==> config.mk <==
export PLATFORM = asap7
export DESIGN_NAME = player_control_flat
export DESIGN_NICKNAME = d
export VERILOG_FILES = /design/src/rtl/player_control_if.sv /design/src/rtl/player_control.sv /design/src/flat_wrapper.sv
export SDC_FILE = /design/constraint.sdc
export NUM_CORES = 1
export LEC_CHECK = 0
export BUFFER_PORTS_ARGS = -buffer_cell BUFx2_ASAP7_75t_R
export CORE_MARGIN = 1.2
export CORE_UTILIZATION = 52
export CORNER = TC
export DETAILED_ROUTE_END_ITERATION = 8
export GPL_TIMING_DRIVEN = 1
export PLACE_DENSITY = 0.76
export SKIP_CTS_REPAIR_TIMING = 1
export SYNTH_ARGS = -nofsm -noshare
export SYNTH_HDL_FRONTEND = slang
export SYNTH_SLANG_ARGS = --single-unit
==> constraint.sdc <==
# times in ps, capacitances in fF
create_clock -name clk -period 195 [get_ports clk]
set_input_delay 39 -clock clk [delete_from_list [all_inputs] [get_ports clk]]
set_output_delay 39 -clock clk [all_outputs]
set_load 3 [all_outputs]
==> src/rtl/player_control_if.sv <==
// Button/track-end inputs and transport status outputs of player_control.
// master drives buttons and observes status; slave is the controller itself.
interface player_control_if #(
  parameter int TRACKS = 4
);
  localparam int TRACK_W = $clog2(TRACKS);

  logic               btn_play;
  logic               btn_stop;
  logic               btn_next;
  logic               btn_prev;
  logic               track_end;
  logic               playing;
  logic [1:0]         state;
  logic [TRACK_W-1:0] track;
  logic               track_start;

  modport master (
    output btn_play, btn_stop, btn_next, btn_prev, track_end,
    input  playing, state, track, track_start
  );

  modport slave (
    input  btn_play, btn_stop, btn_next, btn_prev, track_end,
    output playing, state, track, track_start
  );
endinterface

==> src/rtl/player_control.sv <==
// Media player transport controller: four debounced buttons plus track_end drive a
// STOPPED/PLAYING/PAUSED FSM. Optional macro PLAYER_REPEAT_ALL_EN wraps playback at the last track.
module player_control #(
  parameter int TRACKS          = 4,
  parameter int DEBOUNCE_CYCLES = 4
) (
  input  logic               clk,
  input  logic               reset,
  player_control_if.slave    bus
);
  localparam int TRACK_W = $clog2(TRACKS);
  localparam int CNT_W   = $clog2(DEBOUNCE_CYCLES + 1);
  localparam logic [CNT_W-1:0]   CNT_LAST   = CNT_W'(DEBOUNCE_CYCLES - 1);
  localparam logic [TRACK_W-1:0] TRACK_LAST = TRACK_W'(TRACKS - 1);
  localparam int BTN_STOP = 0;
  localparam int BTN_PLAY = 1;
  localparam int BTN_NEXT = 2;
  localparam int BTN_PREV = 3;

  typedef enum logic [1:0] {
    ST_STOPPED = 2'b00,
    ST_PLAYING = 2'b01,
    ST_PAUSED  = 2'b10
  } state_t;

  logic [3:0]         w_raw;
  logic [3:0]         r_level;
  logic [3:0]         r_press;
  logic [CNT_W-1:0]   r_cnt [4];

  state_t             r_state;
  logic               r_playing;
  logic [TRACK_W-1:0] r_track;
  logic               r_track_start;

  logic               w_stop, w_play, w_next, w_prev, w_tend;
  logic [TRACK_W-1:0] w_track_inc, w_track_dec;

  assign w_raw = {bus.btn_prev, bus.btn_next, bus.btn_play, bus.btn_stop};

  // r_level is the debounced level; r_cnt counts consecutive samples that disagree with it.
  always_ff @(posedge clk or negedge reset) begin
    if (!reset) begin
      r_level <= '0;
      r_press <= '0;
      for (int i = 0; i < 4; i++) r_cnt[i] <= '0;
    end else begin
      for (int i = 0; i < 4; i++) begin
        r_press[i] <= 1'b0;
        if (w_raw[i] == r_level[i]) begin
          r_cnt[i] <= '0;
        end else if (r_cnt[i] == CNT_LAST) begin
          r_cnt[i]   <= '0;
          r_level[i] <= w_raw[i];
          r_press[i] <= w_raw[i];
        end else begin
          r_cnt[i] <= r_cnt[i] + 1'b1;
        end
      end
    end
  end

  // Only the highest-priority event of a cycle survives, even if its effect is a no-op.
  assign w_stop = r_press[BTN_STOP];
  assign w_play = r_press[BTN_PLAY] & ~r_press[BTN_STOP];
  assign w_next = r_press[BTN_NEXT] & ~|r_press[BTN_PLAY:BTN_STOP];
  assign w_prev = r_press[BTN_PREV] & ~|r_press[BTN_NEXT:BTN_STOP];
  assign w_tend = bus.track_end & ~|r_press;

  assign w_track_inc = (r_track == TRACK_LAST) ? '0 : r_track + 1'b1;
  assign w_track_dec = (r_track == '0) ? TRACK_LAST : r_track - 1'b1;

  always_ff @(posedge clk or negedge reset) begin
    if (!reset) begin
      r_state       <= ST_STOPPED;
      r_playing     <= 1'b0;
      r_track       <= '0;
      r_track_start <= 1'b0;
    end else begin
      r_track_start <= 1'b0;
      case (r_state)
        ST_STOPPED: begin
          if (w_play) begin
            r_state       <= ST_PLAYING;
            r_playing     <= 1'b1;
            r_track_start <= 1'b1;
          end else if (w_next) begin
            r_track <= w_track_inc;
          end else if (w_prev) begin
            r_track <= w_track_dec;
          end
        end
        ST_PLAYING: begin
          if (w_stop) begin
            r_state   <= ST_STOPPED;
            r_playing <= 1'b0;
          end else if (w_play) begin
            r_state   <= ST_PAUSED;
            r_playing <= 1'b0;
          end else if (w_next) begin
            r_track       <= w_track_inc;
            r_track_start <= 1'b1;
          end else if (w_prev) begin
            r_track       <= w_track_dec;
            r_track_start <= 1'b1;
          end else if (w_tend) begin
            if (r_track != TRACK_LAST) begin
              r_track       <= r_track + 1'b1;
              r_track_start <= 1'b1;
            end else begin
`ifdef PLAYER_REPEAT_ALL_EN
              r_track       <= '0;
              r_track_start <= 1'b1;
`else
              r_state   <= ST_STOPPED;
              r_playing <= 1'b0;
              r_track   <= '0;
`endif
            end
          end
        end
        ST_PAUSED: begin
          if (w_stop) begin
            r_state <= ST_STOPPED;
          end else if (w_play) begin
            r_state   <= ST_PLAYING;
            r_playing <= 1'b1;
          end else if (w_next) begin
            r_track <= w_track_inc;
          end else if (w_prev) begin
            r_track <= w_track_dec;
          end
        end
        default: begin
          r_state   <= ST_STOPPED;
          r_playing <= 1'b0;
        end
      endcase
    end
  end

  assign bus.state       = r_state;
  assign bus.playing     = r_playing;
  assign bus.track       = r_track;
  assign bus.track_start = r_track_start;
endmodule

==> src/flat_wrapper.sv <==
// flat-port wrapper written by rule: the top's interface ports become plain ports
module player_control_flat 
#(
  parameter int TRACKS          = 4,
  parameter int DEBOUNCE_CYCLES = 4
)
  (clk, reset, bus_btn_play, bus_btn_stop, bus_btn_next, bus_btn_prev, bus_track_end, bus_playing, bus_state, bus_track, bus_track_start);
  player_control_if #(.TRACKS(TRACKS)) bus_i ();
  input  logic clk;
  input  logic reset;
  input wire logic [$bits(bus_i.btn_play)-1:0] bus_btn_play;
  input wire logic [$bits(bus_i.btn_stop)-1:0] bus_btn_stop;
  input wire logic [$bits(bus_i.btn_next)-1:0] bus_btn_next;
  input wire logic [$bits(bus_i.btn_prev)-1:0] bus_btn_prev;
  input wire logic [$bits(bus_i.track_end)-1:0] bus_track_end;
  output wire logic [$bits(bus_i.playing)-1:0] bus_playing;
  output wire logic [$bits(bus_i.state)-1:0] bus_state;
  output wire logic [$bits(bus_i.track)-1:0] bus_track;
  output wire logic [$bits(bus_i.track_start)-1:0] bus_track_start;
  assign bus_i.btn_play = bus_btn_play;
  assign bus_i.btn_stop = bus_btn_stop;
  assign bus_i.btn_next = bus_btn_next;
  assign bus_i.btn_prev = bus_btn_prev;
  assign bus_i.track_end = bus_track_end;
  assign bus_playing = bus_i.playing;
  assign bus_state = bus_i.state;
  assign bus_track = bus_i.track;
  assign bus_track_start = bus_i.track_start;
  player_control #(.TRACKS(TRACKS), .DEBOUNCE_CYCLES(DEBOUNCE_CYCLES)) u_core (.clk(clk), .reset(reset), .bus(bus_i));
endmodule
==> reports/summary.txt, run 1 <==
Setup crit end kind = flop
Peak supply drop = 14.35 mV
Post-Route WL = 258 um
Reg2Reg Capture Point = u_core.bus.track[1]
DRT antenna net count = 0
Die W = 8.198 um
Clock Latency Late Sink = 50 ps
Fmax = 4554 MHz
Max-Cap Viols = 0
Status = finished with violations
Worst hold stages = 3
Clock Path Buffers = 2
Cell count after synthesis = 103
Vias in the first global route = 1034
Largest area contributor in the netlist = DFFASRHQNx1
Flop-to-flop setup slack = -25 ps
DR iter-0 viols = 12
Number of hold violations in the final report = 0
Actual slew at the worst max-slew pin = 109.8 ps
DR pass1 iterations = 2
RSZ-0062 raised after global routing = true
Reg2Reg Depth = 5
Synthesized flop and latch total = 26
Pwr Total = 0.6195 mW
Clock skew = 5.163 ps
Initial Util = 56.55%
CTS tree = done
# diodes = 0
Min-delay src = bus_btn_stop
Die Y = 8.198 um
Io pins = 13
Worst EP arrival = 253 ps
Port bufs = 12
DP HPWL = 199.2 um
Hold WS = 7.561 ps
Synth area leaders = DFFASRHQNx1 (56%), NAND2x1 (5.0%), OA211x2 (4.7%)
Core ar. = 30.91 um2
CP Launch Type = flop
Count of cell types in the netlist = 20
Pwr dens = 27130 nW/um2
Gpl congestion = 0.4863
Yosys warns = 1
R2r startpoint = u_core.bus.state[0]
Largest net degree at the start of global routing = 27
Vias/cell = 5.612
Ratio of cells with drive above 1 in the final layout = 44.10%
P&R area growth vs syn = 30.61%
GRT Residual Overflow = 0
Share of the synthesized area in the top cell type = 56.38%
Final setup viols = 9
First-pass GRT wire length = 421 um
Crit path required time = 229 ps
Clk slew on worst S/H paths = 40 ps
Failing checks = setup timing
Total Neg Setup Slack = -133.0 ps
Root Buffer = BUFx2
Total track usage = 4.789%
Max-slew violations = 0
Clk sinks = 26
Final net count = 169
DRC = 0
Hold Path End = u_core.r_press[0]
Min-Delay Path Class = in -> reg
Static Leak = 16.28 nW
Sequential area share after synthesis = 56.38%
Syn avg cell area = 0.1697 um2
Crit-path max FO = 6
Synthesized area = 17.48 um2
Via Count = 1128
Critical path class = reg -> reg
Final WS setup = -24.59 ps
Post-DR wirelength/cell = 1.284 um
Row count = 20
Rel. slew slack = 65.69%
H-tree depth = 1
Post-route clock period utilization = 112.6%
Min Clock Period, post-route = 219.6 ps
Cts bufs inserted = 3
Die area = 67.21 um2
[registers in the layout (all words and copies together), names as in the netlist]
signal and flops:
u_core.r_cnt 12, u_core.r_level 4, u_core.r_press 4, u_core.bus.state 2, u_core.bus.track 2, u_core.bus.playing 1, u_core.bus.track_start 1
[per-layer routing]
layer	vias up	part of all wire [%]	routed length, um	global-route usage [%]
M1	430	-	-	-
M2	634	35	91	9.893
M3	56	53	138	10.56
M4	8	8.5	22	1.523
M5	0	1.9	5	1.326
M6	0	0	0	0
M7	-	0	0	0
[through the flow]
stage | worst slack [ps] | instance area (um2) | instances | util (%)
6_report | -24.59 | 22.83 | 201 | 73.87
5_1_grt | -30.86 | 22.83 | 201 | 73.87
4_1_cts | -31.29 | 21.80 | 193 | 70.52
3_5_place_dp | -20.24 | 21.40 | 189 | 69.25
3_3_place_gp | -15.96 | 21.40 | 189 | 69.25
2_1_floorplan | -31.75 | 18.57 | 128 | -
[area by class of cell]
cell class,instances,area (um2)
multi-input combinational,65,7.042
fill,152,8.077
clock buffer,4,0.3937
tap,40,1.166
inverter,11,0.5832
timing repair buffer,29,2.654
tie,26,1.137
sequential,26,9.856
[report_power, final]
| group | internal, mW | switching (mW) | total (mW) | leakage, nW |
|---|---|---|---|---|
| Sequential | 0.194 | 0.0490 | 0.243 | 4.13 |
| Clock | 0.0332 | 0.0448 | 0.0780 | 0.443 |
| Combinational | 0.186 | 0.113 | 0.298 | 11.7 |
[synthesized netlist by cell type (all sizes together)]
library cell / instances
DFFASRHQN: 26
OA22: 1
NOR2: 5
AND2: 9
AO21: 2
INV: 11
AO32: 1
XOR2: 4
NAND2: 10
AND3: 4
AND5: 2
TIEHI: 1
NOR3: 1
NAND3: 1
OA211: 7
XNOR2: 6
OA21: 8
OR3: 4
[logic make-up after synthesis]
| group | after synthesis | share of synthesized area, % |
|---|---|---|
| AO/OA/AOI/OAI | 19 | 11.84 |
| flip-flops | 26 | 56.38 |
| XOR/XNOR | 10 | 9.258 |
| other | 1 | 0.2502 |
| AND/OR/NAND/NOR | 36 | 19.18 |
| buffers and inverters | 11 | 3.086 |
[placed cells by master (no fill, tap or decap), drive strengths merged, types with 5 or more instances in the layout]
cell type and count:
INV 11, XNOR2 6, NOR2 5, DFFASRHQN 26, OA21 8, TIEHI 26
OA211 7, BUF 33, NAND2 10, AND2 9
[critical path: stages, from the launching register on]
cell	delay, ps
DFFASRHQNx1	86
INVx5	15
OA211x2	41
OA21x2	25
OA21x2	25
XNOR2x1	12
[worst max path at each step]
| stage | startpoint | to | slack [ps] | cells past startpoint |
|---|---|---|---|---|
| floorplan | u_core.bus.state[0] | u_core.bus.track[1] | -32 | 5 |
| global placement | u_core.bus.state[0] | u_core.bus.track[1] | -16 | 5 |
| detailed placement | u_core.bus.state[0] | u_core.bus.track[1] | -20 | 5 |
| CTS | u_core.bus.state[1] | bus_state[1] | -31 | 3 |
| global route | u_core.bus.state[0] | u_core.bus.track[1] | -31 | 5 |
| finish | u_core.bus.state[0] | u_core.bus.track[1] | -25 | 5 |
(Power assumes the default switching activity.)
==> run 2: changes to the inputs <==
- CORE_MARGIN: 1.2 -> default
- HOLD_SLACK_MARGIN: default -> 10.0
==> reports/summary.txt, run 2 (same netlist as run 1, synthesis figures left out) <==
Setup crit end kind = flop
Core ar. = 32.46 um2 (+5.0%)
Total Neg Setup Slack = -125.5 ps (+7.555 ps)
Number of hold violations in the final report = 0 (unchanged)
Rel. slew slack = 65.30% (-0.39 points)
Ratio of cells with drive above 1 in the final layout = 45.45% (+1.4 points)
Total track usage = 5.397% (+0.61 points)
Final setup viols = 8 (-1)
Clock skew = 5.060 ps (-0.1028 ps)
Status = finished with violations
Largest regs = u_core.r_cnt (12), u_core.r_level (4), u_core.r_press (4)
First-pass GRT wire length = 426 um (+1.2%)
DR pass1 iterations = 2 (unchanged)
DR iter-0 viols = 16 (+4)
Peak supply drop = 16.23 mV (+13%)
Min Clock Period, post-route = 228.7 ps (+9.135 ps)
Fmax = 4372 MHz (-4.0%)
GRT Residual Overflow = 0 (unchanged)
Crit path required time = 228 ps (about the same)
Detail Route M3 WL = 133 um (-3.6%)
Post-Place Worst Slack = -14.27 ps (+5.969 ps)
CP max stage cell = DFFASRHQNx1
Port bufs = 12 (unchanged)
H-tree depth = 1 (unchanged)
Failing checks = setup timing
Flop-to-flop setup slack = -34 ps (-9 ps)
# diodes = 0 (unchanged)
Static Leak = 16.66 nW (+2.4%)
DRT antenna net count = 0 (unchanged)
Root Buffer = BUFx2
Largest stage delay on the critical path = 85 ps (about the same)
M4 WL = 22 um (unchanged)
Min-Delay Path Class = in -> async
Post-Route WL = 250 um (-3.1%)
CP Launch Type = flop
RSZ-0062 raised after global routing = true
Reg2Reg Capture Point = u_core.bus.track[1]
Largest reg by FF count = u_core.r_cnt
Die Y = 7.798 um (-4.9%)
Io pins = 13 (unchanged)
Crit-path max FO = 5 (-1)
Vias/cell = 5.261 (-6.3%)
Initial Util = 53.86% (-2.7 points)
Gpl congestion = 0.4653 (-4.3%)
Final Util = 71.25% (-2.6 points)
Via Count = 1089 (-3.5%)
Worst EP arrival = 262 ps (+9 ps)
Critical path class = reg -> reg
Pwr dens = 26080 nW/um2 (-3.9%)
Top Layer Used = M5
DRC = 0 (unchanged)
Max-slew violations = 0 (unchanged)
Clk sinks = 26 (unchanged)
DP HPWL = 191.3 um (-4.0%)
CP Cell Sequence = INVx5, BUFx3, AND3x1, OA21x2, OA21x2, XNOR2x1
P&R area growth vs syn = 32.28%
Clk slew on worst S/H paths = 44 ps (+4 ps)
Row count = 21 (+5.0%)
Clock Latency Late Sink = 50 ps (about the same)
Final WS setup = -33.73 ps (-9.135 ps)
Post-DR wirelength/cell = 1.208 um (-5.9%)
Crit-path most repeated cell = OA21x2
Post-route clock period utilization = 117.3% (+4.7 points)
Clock Path Buffers = 2 (unchanged)
Max-Cap Viols = 0 (unchanged)
CTS tree = done
Reg2Reg Depth = 6 (+1)
R2r startpoint = u_core.bus.state[0]
Actual slew at the worst max-slew pin = 111.0 ps (+1.250 ps)
Vias in the first global route = 1026 (-0.77%)
Die W = 7.798 um (-4.9%)
Final net count = 173 (+2.4%)
Most frequent cells in the layout = DFFASRHQNx1 (26), TIEHIx1 (26), BUFx3 (16), BUFx2 (15), NAND2x1 (10)
Largest net degree at the start of global routing = 27 (unchanged)
WL M2 = 91 um (unchanged)
Cts bufs inserted = 3 (unchanged)
Die area = 60.81 um2 (-9.5%)
Number of flip-flops under the largest register name = 12 (unchanged)
[run 2: cell count changes in the layout (fill, tap and decap cells not counted), sizes merged]
cell  before  now
BUF       33   36
INV       11   12
[run 2: power breakdown]
part | internal [mW] | switching [mW] | leakage (nW)
Combinational | 0.183 | 0.113 | 12.2
Sequential | 0.194 | 0.0478 | 4.13
Clock | 0.0182 | 0.0467 | 0.281
Total | 0.396 | 0.207 | 16.7
[run 2: cell type report]
class | instances | area (um2)
flip-flops and latches | 26 | 9.856
fillers | 171 | 9.331
multi-input cells | 65 | 7.042
repair buffers | 33 | 2.974
well taps | 42 | 1.225
tie cells | 26 | 1.137
inverters | 11 | 0.5978
clock buffers | 3 | 0.2187
clock inverters | 1 | 0.07290
[run 2: critical path: cells and delay by family, from the launching register on]
family | cells | cell delay, ps
AOI/OAI and AO/OA | 2 | 47
xor gates and xnor gates | 1 | 21
buffers and inverters | 2 | 34
DFF | 1 | 85
and+or+nand+nor | 1 | 24
[run 2: how the worst max path moves through the flow]
stage,startpoint,to,slack (ps),cells past startpoint
global route,u_core.bus.state[0],u_core.bus.track[1],-40,6
detailed placement,u_core.bus.state[0],u_core.bus.track[1],-14,5
global placement,u_core.bus.state[0],u_core.bus.track[1],-11,5
floorplan,u_core.bus.state[0],u_core.bus.track[1],-32,5
CTS,u_core.bus.state[1],bus_state[1],-42,3
finish,u_core.bus.state[0],u_core.bus.track[1],-34,6
[run 2: metal layers]
layer,track usage [%],vias up
M1,-,438
M2,12.26,592
M3,10.87,55
M4,1.961,4
M5,1.453,0
M6,0,0
M7,0,-
[run 2: through the flow]
stage               instances  total power [mW]  cell area, um2  hold WS [ps]
floorplan                 128            0.4425           18.57         17.84
global placement          190            0.4938           21.37         60.15
detailed placement        190            0.5002           21.37         60.69
CTS                       194            0.5631           21.67        -1.852
global route              207            0.6243           23.12         14.69
finish                    207            0.6031           23.12         12.53
